**src/rtl/ec2_pkg.sv**
```systemverilog
// Shared constants for the EC2 output-capture block: FSM state codes and
// the default CPU output-bus width.
package ec2_pkg;

  // Default width of the ec2top Output bus
  localparam int EC2_DATA_W = 16;

  // Capture FSM state codes (2-bit, legacy-compatible constants)
  localparam logic [1:0] ST_RUN   = 2'd0;
  localparam logic [1:0] ST_DRAIN = 2'd1;
  localparam logic [1:0] ST_DONE  = 2'd2;

endpackage : ec2_pkg

```
**src/rtl/ec2_sync_fifo.sv**
```systemverilog
// Small synchronous show-ahead FIFO. A pop is ignored while empty, and a push
// is accepted while full only if a pop frees a slot on the same edge.
// There is no empty-queue bypass: a word pushed into an empty queue is visible
// on o_data from the next cycle. o_data reads as zero while the queue is empty.
module ec2_sync_fifo #(
  parameter int DATA_W = 16,
  parameter int DEPTH  = 8,
  parameter int CNT_W  = $clog2(DEPTH) + 1
) (
  input  logic              i_clk,
  input  logic              i_rst,
  input  logic              i_push,
  input  logic [DATA_W-1:0] i_data,
  input  logic              i_pop,
  output logic [DATA_W-1:0] o_data,
  output logic [CNT_W-1:0]  o_count,
  output logic              o_full,
  output logic              o_empty
);

  localparam int              AW       = $clog2(DEPTH);
  localparam logic [CNT_W-1:0] FULL_CNT = CNT_W'(DEPTH);

  logic [DATA_W-1:0] r_mem [DEPTH];
  logic [AW-1:0]     r_wr_ptr;
  logic [AW-1:0]     r_rd_ptr;
  logic [CNT_W-1:0]  r_count;
  logic              w_push_ok;
  logic              w_pop_ok;

  assign o_empty   = (r_count == {CNT_W{1'b0}});
  assign o_full    = (r_count == FULL_CNT);
  assign w_pop_ok  = i_pop && !o_empty;
  assign w_push_ok = i_push && (!o_full || w_pop_ok);
  assign o_count   = r_count;
  assign o_data    = o_empty ? {DATA_W{1'b0}} : r_mem[r_rd_ptr];

  // Storage write; contents are deliberately not cleared by reset
  always_ff @(posedge i_clk) begin
    if (w_push_ok) begin
      r_mem[r_wr_ptr] <= i_data;
    end
  end

  // Pointer and occupancy bookkeeping; pointers wrap modulo DEPTH
  always_ff @(posedge i_clk) begin
    if (i_rst) begin
      r_wr_ptr <= {AW{1'b0}};
      r_rd_ptr <= {AW{1'b0}};
      r_count  <= {CNT_W{1'b0}};
    end else begin
      if (w_push_ok) begin
        r_wr_ptr <= r_wr_ptr + AW'(1);
      end
      if (w_pop_ok) begin
        r_rd_ptr <= r_rd_ptr + AW'(1);
      end
      case ({w_push_ok, w_pop_ok})
        2'b10:   r_count <= r_count + CNT_W'(1);
        2'b01:   r_count <= r_count - CNT_W'(1);
        default: r_count <= r_count;
      endcase
    end
  end

endmodule : ec2_sync_fifo

```
**src/rtl/ec2_out_capture.sv**
```systemverilog
// Captures every change of the EC2 CPU Output bus into a FIFO and offers it
// on a valid/ready port. On Halt, capture stops, the queue drains, and Done
// rises once the queue is empty. Done holds until Reset.
module ec2_out_capture
  import ec2_pkg::*;
#(
  parameter int DATA_W = EC2_DATA_W,
  parameter int DEPTH  = 8,
  parameter int CNT_W  = $clog2(DEPTH) + 1
) (
  input  logic              Clock,
  input  logic              Reset,
  input  logic [DATA_W-1:0] CpuOut,
  input  logic              CpuHalt,
  output logic [DATA_W-1:0] OutData,
  output logic              OutValid,
  input  logic              OutReady,
  output logic [CNT_W-1:0]  Count,
  output logic              Overflow,
  output logic              Done
);

  logic [1:0]        r_state;
  logic [1:0]        w_state_nxt;
  logic [DATA_W-1:0] r_prev_q;
  logic              r_overflow;
  logic              w_chg;
  logic              w_pop;
  logic              w_full;
  logic              w_empty;
  logic [CNT_W-1:0]  w_count;
  logic [DATA_W-1:0] w_head;

  // A change is only a capture candidate while running
  assign w_chg = (r_state == ST_RUN) && (CpuOut != r_prev_q);
  // In DONE the queue is already empty, but the pop is blocked explicitly anyway
  assign w_pop = OutReady && (r_state != ST_DONE);

  ec2_sync_fifo #(
    .DATA_W (DATA_W),
    .DEPTH  (DEPTH),
    .CNT_W  (CNT_W)
  ) u_fifo (
    .i_clk   (Clock),
    .i_rst   (Reset),
    .i_push  (w_chg),
    .i_data  (CpuOut),
    .i_pop   (w_pop),
    .o_data  (w_head),
    .o_count (w_count),
    .o_full  (w_full),
    .o_empty (w_empty)
  );

  // Next-state logic: RUN -> DRAIN on Halt, DRAIN -> DONE once empty
  always_comb begin
    w_state_nxt = r_state;
    case (r_state)
      ST_RUN: begin
        if (CpuHalt) begin
          w_state_nxt = ST_DRAIN;
        end else begin
          w_state_nxt = ST_RUN;
        end
      end
      ST_DRAIN: begin
        if (w_empty) begin
          w_state_nxt = ST_DONE;
        end else begin
          w_state_nxt = ST_DRAIN;
        end
      end
      ST_DONE:  w_state_nxt = ST_DONE;
      default:  w_state_nxt = ST_RUN;
    endcase
  end

  // State register and previous-output register used for change detection
  always_ff @(posedge Clock) begin
    if (Reset) begin
      r_state  <= ST_RUN;
      r_prev_q <= {DATA_W{1'b0}};
    end else begin
      r_state  <= w_state_nxt;
      r_prev_q <= CpuOut;
    end
  end

  // Sticky overflow: a change arrived while full and no pop freed a slot
  always_ff @(posedge Clock) begin
    if (Reset) begin
      r_overflow <= 1'b0;
    end else if (w_chg && w_full && !w_pop) begin
      r_overflow <= 1'b1;
    end else begin
      r_overflow <= r_overflow;
    end
  end

  assign OutData  = w_head;
  assign OutValid = !w_empty && (r_state != ST_DONE);
  assign Count    = w_count;
  assign Overflow = r_overflow;
  assign Done     = (r_state == ST_DONE);

endmodule : ec2_out_capture
```
**config.mk**
```make
export PLATFORM = ihp-sg13g2
export DESIGN_NAME = ec2_out_capture
export DESIGN_NICKNAME = d
export VERILOG_FILES = /design/src/rtl/ec2_pkg.sv /design/src/rtl/ec2_sync_fifo.sv /design/src/rtl/ec2_out_capture.sv
export SDC_FILE = /design/constraint.sdc
export NUM_CORES = 1
export LEC_CHECK = 0
export ABC_AREA = 1
export BUFFER_PORTS_ARGS = -buffer_cell sg13g2_buf_4
export CAP_MARGIN = 10
export CORE_MARGIN = 20
export CORE_UTILIZATION = 55
export DETAILED_ROUTE_END_ITERATION = 12
export GPL_TIMING_DRIVEN = 0
export PLACE_DENSITY_LB_ADDON = 0.15
export SETUP_SLACK_MARGIN = 0.3
export SYNTH_ARGS = -nofsm -noshare
export SYNTH_HDL_FRONTEND = slang
export SYNTH_HIERARCHICAL = 1
export SYNTH_SLANG_ARGS = --single-unit
```
**constraint.sdc**
```tcl
create_clock -name Clock -period 2.1 [get_ports Clock]
set_clock_uncertainty 0.15 [all_clocks]
set_input_delay 0.315 -clock Clock [delete_from_list [all_inputs] [get_ports Clock]]
set_output_delay 0.315 -clock Clock [all_outputs]
set_load 0.005 [all_outputs]
```
* Yosys cells after proc, flatten, opt, wreduce, memory -nomap -nowiden
Memories as Yosys holds them, arrays and structs flattened. A register that Yosys moved wholly into a read port is not among the register bits.
Index checks and enable logic that the tools add are counted.
** Operators by class
- Mux-type cells :: 9
- Reductions and logical operators :: 14
- $add $sub $neg :: 4
- Equal/unequal tests :: 7
** Operators by type and width (count)
- $mux 16 :: 1
- $ne 16x16->1 :: 1
- $pmux 4 s2 :: 1
- $logic_and 1x1->1 :: 7
- $add 3x1->3 const B :: 2
- $mux 3 :: 2
- $pmux 2 s3 :: 1
- $add 4x1->4 const B :: 1
- $eq 2x1->1 const B :: 2
- $eq 2x2->1 const B :: 2
- $eq 4x4->1 const B :: 1
- $logic_not 4->1 :: 1
- $sub 4x1->4 const B :: 1
- $logic_not 1->1 :: 3
- $mux 1 :: 3
- $logic_not 2->1 :: 1
- $mux 2 :: 1
- $ne 2x2->1 const B :: 1
- $reduce_bool 2->1 :: 1
- $logic_or 1x1->1 :: 1
** Word-level totals
- Output and inout port bits :: 23
- Memories :: 1
- Memory bits (writable) :: 128
- Bits of input ports :: 20
- Logic and storage cells :: 41
- Register bits after elaboration :: 29
** Memory list
- u_fifo.r_mem :: depth 8, bits a word 16, rd ports 1, clocked after Yosys merged registers in 1, write ports 1, line ec2_sync_fifo.sv:24 : logic [DATA_W-1:0] r_mem [DEPTH];

* Longest topological paths before layout
Gate-level depths: netlist of the first run.
- Depth in word-level cells :: 7
- Gate-level depth with buffers :: 18
- Gate-level depth less buffers :: 17

* Hierarchy
The synthesis of the first run kept the hierarchy.
** By module, submodules not included
- ec2_sync_fifo :: area each 12296.2 µm², sequential area each 6907.4 µm², cells each 789, times used 1
- ec2_out_capture :: area each 1638.4 µm², sequential area each 930.8 µm², cells each 89, times used 1

* Worst setup path after synthesis of the first run
Ideal clock, no wire load.
- Kind :: in2reg
- From :: input CpuOut[3]
- To :: memory u_fifo.r_mem[5][11]
- Path slack :: 500 ps
- Arrival time :: 1323 ps
- Path buffers :: 1
- Stages on the path :: 14
- Library setup time :: 126 ps
- Required time :: 1824 ps
- Cell sequence :: xor2_1 -> nor2_2 -> nand2_2 -> nor2_2 -> nand2_2 -> and2_1 -> and2_2 -> inv_1 -> nor2_2 -> inv_2 -> nor3_2 -> buf_8 -> nand2_1 -> o21ai_1
** On the way
- Cells in the longest elaborated chain, start to end :: 5
** Ends and longest elaborated chain
- start: declaration :: line ec2_out_capture.sv:13 : input logic [DATA_W-1:0] CpuOut,
- $ne 16x16->1 :: line ec2_out_capture.sv:35 : assign w_chg = (r_state == ST_RUN) && (CpuOut != r_prev_q);
- $logic_and 1x1->1 :: line ec2_out_capture.sv:35
- via w_chg :: line ec2_out_capture.sv:27 : logic w_chg;
- $logic_and 1x1->1 :: line ec2_sync_fifo.sv:34 : assign w_push_ok = i_push && (!o_full || w_pop_ok);
- $mux 1 :: line ec2_sync_fifo.sv:40 : if (w_push_ok) begin
- $mux 1 (implied by the code) :: line ec2_sync_fifo.sv:41 : r_mem[r_wr_ptr] <= i_data;
- end: declaration :: line ec2_sync_fifo.sv:24
The timed path passes the listed nets, and every way through them passes these cells.

==> results of run 1 <==
flip-flops by register name (all words and copies together), names as in the netlist, named ones only:
signal           count
u_fifo/r_rd_ptr      3
Overflow             1
r_state              2
r_prev_q            16
u_fifo/r_wr_ptr      3
u_fifo/o_count       4
u_fifo/r_mem       128
worst min-delay path: cells and delay by family:
kind / cells / cell delay, ns
AOI/OAI and AO/OA: 1 / 0.06
buffers and inverters: 1 / 0.07
and+or+nand+nor: 1 / 0.05
metrics by stage:
step | total power [uW] | setup WS (ns) | cells
after floorplan | 7442 | 0.5003 | 1036
after global placement | 8245 | 0.1286 | 1077
after detailed placement | 8482 | -0.1167 | 1126
after CTS | 12100 | 0.1157 | 1220
after global routing | 13460 | -0.05394 | 1266
final | 12950 | 0.01366 | 1266
what timing repair did:
| item | CTS | global route |
|---|---|---|
| setup endpoints to repair | 119 | 133 |
| resized for setup | 123 | 159 |
| setup buffers | 24 | 44 |
| pin swaps | 25 | 16 |
| endpoints found under the hold margin | 48 | 0 |
| hold buffers | 21 | 0 |
metal layers:
layer,vias to the layer above,global-route usage,share of wire
Metal3,466,0.1492,0.37
Metal1,3626,-,-
Metal5,-,0,0.00019
Metal2,3401,0.2922,0.53
Metal4,4,0.002935,0.10
final cells by class:
cell class	count	area, um2
clock buffers	49	1504
plain buffers	58	1161
multi-input cells	571	5218
fillers	792	4106
repair buffers	181	3119
flip-flops and latches	160	7845
inverters	87	508.0
tie cells	160	1161
cell families after synthesis:
family,Yosys count
xor gates and xnor gates,17
buffers and inverters,145
DFF,160
other,2
AOI/OAI and AO/OA,302
and+or+nand+nor,252
report_power, final:
part           internal [uW]  switching, uW  total [uW]
clock network           2260           1040        3290
logic                   1760           1910        3670
registers               5630            354        5980
placed cells by master, fill, tap and decap left out:
cell	synthesis	final
sg13g2_nand2b_1	1	1
sg13g2_inv_4	1	3
sg13g2_nand3b_1	1	1
sg13g2_a21oi_1	86	70
sg13g2_nor3_2	4	4
sg13g2_tiehi	2	160
sg13g2_nand3_1	5	5
sg13g2_nor2_1	52	47
sg13g2_dlygate4sd3_1	0	21
sg13g2_dfrbpq_1	160	156
sg13g2_xnor2_1	3	3
sg13g2_inv_1	84	80
sg13g2_nor2b_1	18	17
sg13g2_nor3_1	6	6
sg13g2_nand2_2	9	41
sg13g2_xor2_1	14	14
sg13g2_and2_1	2	2
sg13g2_nor2_2	6	11
sg13g2_and2_2	1	1
sg13g2_nor2b_2	2	3
sg13g2_o21ai_1	214	214
sg13g2_buf_4	12	54
sg13g2_inv_2	2	3
sg13g2_nand2_1	145	113
sg13g2_buf_2	18	26
sg13g2_dfrbpq_2	0	4
sg13g2_a21oi_2	1	17
sg13g2_inv_8	0	1
sg13g2_a21o_1	1	1
sg13g2_buf_16	0	47
sg13g2_buf_1	24	62
sg13g2_buf_8	4	78
worst max path at each step:
stage | cells after the start | to
6_report | 12 | OutData[12]
2_1_floorplan | 14 | u_fifo/r_mem[5][11]
3_3_place_gp | 15 | u_fifo/r_mem[5][6]
4_1_cts | 12 | OutData[4]
3_5_place_dp | 16 | u_fifo/r_mem[5][9]
5_1_grt | 12 | OutData[12]
==> run metrics, run 1 <==
Compound-Gate Fraction of Synth Area 0.1973; number of pins exceeding their max-slew limit in the final report 0; wire length per cell 28.80 um; smallest hold slack 0.02151 ns; internal reg-to-reg setup slack 0.24 ns; DRC errors left 0; height of the die 199.2 um; area delta synth->final 47.24%; failing checks fanout limit; detailed-routed wire length on Metal3 13,450 um; area of the mapped netlist 0.01393 mm2; outcome finished with violations; count of synthesis-stage warnings from yosys 4; xor and xnor fraction of the mapped netlist area 0.01771; Worst Hold Path EP u_fifo/r_mem[0][0]; final hold violation count 0; Worst Reg-to-Reg Cells 16; area share of the leading cell type in the synthesized netlist 0.5625; library cell with the highest instance count after synthesis sg13g2_o21ai_1; number of stages on the worst hold path 3; number of global-route vias before repair 6,633; Critical Path Slowest Stage Cell sg13g2_dfrbpq_1; wire length on Metal2 19,170 um; number of max-cap violations 0; vias after detailed routing 7,497; TritonCTS clock tree done; share of cells above drive strength 1 0.2314; vias per std cell 5.922; nets 1,288; share of the clock period used by the worst path after layout 0.9935; Critical Path Sink Type primary output; Static Leak 0.4776 uW; highest fanout seen on the critical path 8; proportion of synthesized area in mux cells 0; critical path class flop to primary output; max-fanout violation count 1; number of top-level design ports 43; cell type group with the largest total delay on the critical path buffers and inverters; Clock Latency Late Sink 0.37 ns; post-place instance area 0.01603 mm2; final non-filler cell area 0.02052 mm2; combinational family with the most area after synthesis compound AO/OA/AOI/OAI gates; core occupancy in the finished layout 0.8332; maximum clock rate 479.3 MHz; port buffer count 41; setup repair after global routing missed its margin yes; Crit Reg-Reg Startpoint r_prev_q[5]; Worst VDD drop 11.68 mV; critical path launch point type flop; arrival time at the worst endpoint 1.62 ns; actual slew at the worst max-slew pin 0.2378 ns; Yosys reg bits 160; Detail Placement HPWL 23,160 um; Total Routing Usage GR 0.1069; worst-path cell chain buf_2, buf_8, inv_8, buf_16, buf_16, buf_16, buf_16, o21ai_1, o21ai_1, o21ai_1, a21oi_2, buf_4; Critical R2R Capture u_fifo/r_mem[7][13]; Iter 0 DRT Violations 613; data required time of the critical path 1.63 ns; most frequent cells after synthesis sg13g2_o21ai_1 (214), sg13g2_dfrbpq_1 (160), sg13g2_nand2_1 (145); first-pass GRT wire length 46,710 um; weighted congestion reported at the end of routability-driven placement 0.4619; number of instances in the synthesized netlist 878; die width 199.2 um; simple-gate area share of the yosys netlist 0.1434; core area 0.02462 mm2; initial antenna violation count 0; worst relative slew slack 0.9051; register area share after synthesis 0.5625; row count 41; start point of the worst hold path CpuOut[0]; Metal4 routed WL 3825 um; main flop type after synthesis sg13g2_dfrbpq_1; time the worst path needs with I/O delays and setup 2.086 ns; ratio of total power to cell area 631.0 mW/mm2; die outline area 0.03967 mm2; maximum number of pins on one net before global-route repair 17; number of buffer and inverter stages on the critical path 8; number of clock sinks seen by CTS 160; Initial DRT Pass Iterations 5; cell chosen for the clock root sg13g2_buf_8; most repeated library cell on the critical path sg13g2_buf_16; number of CTS-inserted buffers 49; library cell with the largest summed area after synthesis sg13g2_dfrbpq_1; setup violators final 0; GR Overflow Total 0; Tapcell Cnt 0; Critical Path Max Stage Delay 0.17 ns; setup total negative slack 0 ns; total routed wirelength 36,460 um; clock-pin slew reported for the worst setup and hold paths after clock tree synthesis 0.03 ns; Antenna Violating Nets Remaining 0; average cell area after synthesis 15.87 um2; CTS Buffer Depth 3; initial core utilization 0.5659; most area-consuming cells after synthesis sg13g2_dfrbpq_1 (56%), sg13g2_o21ai_1 (14%), sg13g2_nand2_1 (7.6%); Antenna diodes 0; count of unique library cells instantiated by Yosys 28; worst hold-check path type input pin to flop; CTS H-tree depth 5
No activity file was read; power rests on OpenSTA's default activity.
==> run 2: changes to the inputs <==
--- a/config.mk
+++ b/config.mk
@@ -5,7 +5,6 @@
 export SDC_FILE = /design/constraint.sdc
 export NUM_CORES = 1
 export LEC_CHECK = 0
-export ABC_AREA = 1
 export BUFFER_PORTS_ARGS = -buffer_cell sg13g2_buf_4
 export CAP_MARGIN = 10
 export CORE_MARGIN = 20
==> constraint.sdc (replaced) <==
create_clock -name Clock -period 2.4 [get_ports Clock]
set_clock_uncertainty 0.15 [all_clocks]
set_input_delay 0.36 -clock Clock [delete_from_list [all_inputs] [get_ports Clock]]
set_output_delay 0.36 -clock Clock [all_outputs]
set_load 0.005 [all_outputs]
==> run 2 against run 1 <==
The run still ends with fanout limit unresolved. Die area up 0.92%. Worst hold slack improved by 0.035 ns. Count of clock-buffer cells in the layout unchanged. Sequential share of layout area grew 3.9 points. Sequential power fell by 15%. Clock power is 13% lower. Combinational power shrank 36%. Critical path type unchanged.
==> run metrics, run 2 <==
power share of the sequential group 0.493; combinational family with the most area after synthesis multiplexers; setup total negative slack 0 ns; most used cells in the layout excluding fill and tap cells sg13g2_mux2_1 (176), sg13g2_tiehi (160), sg13g2_dfrbpq_1 (159), sg13g2_buf_4 (62), sg13g2_buf_1 (55); Iter 0 DRT Violations 250; worst relative slew slack 0.9138; row count 41; worst path setup slack after routing 0.3691 ns; CTS H-tree depth 5; Clock Latency Late Sink 0.37 ns; Worst Reg-to-Reg Cells 11; max-fanout violation count 1; Antenna diodes 0; simple-gate area share of the yosys netlist 0.1123; Static Leak 0.5556 uW; Compound-Gate Fraction of Synth Area 0.02382; number of instances in the synthesized netlist 636; final non-filler cell area 0.01860 mm2; number of top-level design ports 43; Worst VDD drop 7.845 mV; number of max-cap violations 0; clock-pin slew reported for the worst setup and hold paths after clock tree synthesis 0.03 ns; CTS Buffer Depth 3; vias after detailed routing 5,369; critical path launch point type flop; die outline area 0.04003 mm2; nets 975; maximum clock rate 492.4 MHz; setup repair after global routing missed its margin yes; area share of the leading cell type in the synthesized netlist 0.5561; number of global-route vias before repair 5,737; Detail Placement HPWL 18,670 um; height of the die 200.1 um; failing checks fanout limit; internal reg-to-reg setup slack 0.41 ns; time the worst path needs with I/O delays and setup 2.031 ns; ratio of total power to cell area 551.8 mW/mm2; GR Overflow Total 0; TritonCTS clock tree done; vias per std cell 5.634; Post-Place Setup Slack -0.1250 ns; die width 200.1 um; post-place instance area 0.01608 mm2; first-pass GRT wire length 39,560 um; port buffer count 42; final hold violation count 0; area delta synth->final 31.95%; register with the highest flop count u_fifo/r_mem; core area 0.02477 mm2; outcome finished with violations; power share of the combinational group 0.229; Antenna Violating Nets Remaining 0; share of the clock period used by the worst path after layout 0.8462; number of CTS-inserted buffers 49; DRC errors left 0; initial antenna violation count 0; critical path class flop to primary output; number of clock sinks seen by CTS 160; total routed wirelength 25,880 um; main flop type after synthesis sg13g2_dfrbpq_1; Yosys reg bits 160; register area share after synthesis 0.5561; share of power burned in the clock network 0.278; average cell area after synthesis 22.16 um2; highest fanout seen on the critical path 8; arrival time at the worst endpoint 1.52 ns; xor and xnor fraction of the mapped netlist area 0.02163; Critical Path Sink Type primary output; filler cell count in the final layout 948; count of synthesis-stage warnings from yosys 4; smallest hold slack 0.05671 ns; setup violators final 0; Total Routing Usage GR 0.08792; Largest register FFs 128; maximum number of pins on one net before global-route repair 17; wire length per cell 27.16 um; cell chosen for the clock root sg13g2_buf_8; library cell with the highest instance count after synthesis sg13g2_mux2_1; Crit Reg-Reg Startpoint r_state[0]; share of cells above drive strength 1 0.1857; sw power 2067 uW; number of stages on the worst hold path 4; number of pins exceeding their max-slew limit in the final report 0; library cell with the largest summed area after synthesis sg13g2_dfrbpq_1; data required time of the critical path 1.89 ns; area of the mapped netlist 0.01409 mm2; Tapcell Cnt 0; count of unique library cells instantiated by Yosys 32; Critical R2R Capture u_fifo/r_mem[6][9]; Worst Hold Path EP Overflow; start point of the worst hold path OutReady; cell internal pwr 8195 uW; weighted congestion reported at the end of routability-driven placement 0.5104; actual slew at the worst max-slew pin 0.2162 ns; most common cell after layout, fill and taps aside sg13g2_mux2_1; proportion of synthesized area in mux cells 0.2266; Initial DRT Pass Iterations 5; share of total power consumed by net switching 0.2014; most area-consuming cells after synthesis sg13g2_dfrbpq_1 (56%), sg13g2_mux2_1 (23%), sg13g2_buf_1 (2.0%); most frequent cells after synthesis sg13g2_mux2_1 (176), sg13g2_dfrbpq_1 (160), sg13g2_buf_1 (39); worst hold-check path type input pin to flop; initial core utilization 0.5690
-- run 2: cell types whose count changed after synthesis, sizes merged, moves of 23 or more --
cell / delta
nor2: -35
nor4: +23
mux2: +176
inv: -79
o21ai: -189
nand2: -131
a21oi: -81
-- run 2: how the worst max path moves through the flow --
stage | start | to | slack, ns | cells past startpoint
2_1_floorplan | CpuOut[14] | u_fifo/r_mem[1][10] | 0.68 | 10
3_3_place_gp | CpuOut[0] | u_fifo/r_mem[4][8] | 0.30 | 11
3_5_place_dp | CpuOut[8] | u_fifo/r_mem[7][13] | -0.13 | 13
4_1_cts | r_prev_q[8] | u_fifo/r_mem[7][13] | 0.26 | 12
5_1_grt | r_prev_q[8] | u_fifo/r_mem[7][13] | 0.26 | 12
6_report | flop | OutData[12] | 0.37 | 10
-- run 2: kinds of logic (layout without fill, tap and decap cells) --
logic type,count (synthesis),count (layout)
compound gates,35,35
flops,160,160
simple gates,170,170
xor+xnor,21,21
buf+inv,72,231
mux,176,176
other cells,2,160
-- run 2: layer usage --
metal | track usage | routed length, um
Metal4 | 0.0003351 | 625
Metal3 | 0.1381 | 11070
Metal2 | 0.2225 | 14160
Metal5 | 0 | 25
-- run 2: power groups by stage --
stage / Combinational (uW) / Sequential (uW) / Clock [uW]
after detailed placement: 2100 / 5090 / 0
after global routing: 2530 / 5120 / 2990
final: 2350 / 5060 / 2850
after global placement: 2000 / 5040 / 0
after CTS: 2250 / 5060 / 2870
after floorplan: 1500 / 4980 / 0
-- run 2: metrics by stage --
stage          instances  utilization  total power [uW]
2_1_floorplan        794            -              6481
3_3_place_gp         836       0.6399              7040
3_5_place_dp         867       0.6489              7190
4_1_cts              932       0.7300             10180
5_1_grt              953       0.7508             10640
6_report             953       0.7508             10260
-- run 2: cell type report --
cell class	count	area, um2	area share
Buffer	64	925.3	0.04976
Clock buffer	49	1504	0.08088
Sequential cell	160	7840	0.4216
Multi-Input combinational cell	402	5608	0.3016
Inverter	8	43.55	0.002341
Timing Repair Buffer	110	1515	0.08146
Tie cell	160	1161	0.06244
-- run 2: repair_timing --
item,CTS,global route
setup endpoints to repair,74,83
pin swaps,3,13
cloned,0,0
setup buffers,2,19
resized for setup,54,44
hold endpoints to repair,14,2
hold buffers,14,2
-- run 2: critical path, cell delays in order (launching register included) --
cell             delay (ns)
sg13g2_dfrbpq_2        0.18
sg13g2_buf_8           0.08
sg13g2_buf_16          0.07
sg13g2_nor2b_2         0.08
sg13g2_buf_8           0.08
sg13g2_buf_16          0.07
sg13g2_buf_16          0.07
sg13g2_nand3_1         0.04
sg13g2_o21ai_1         0.11
sg13g2_nor4_2          0.21
sg13g2_buf_4           0.14
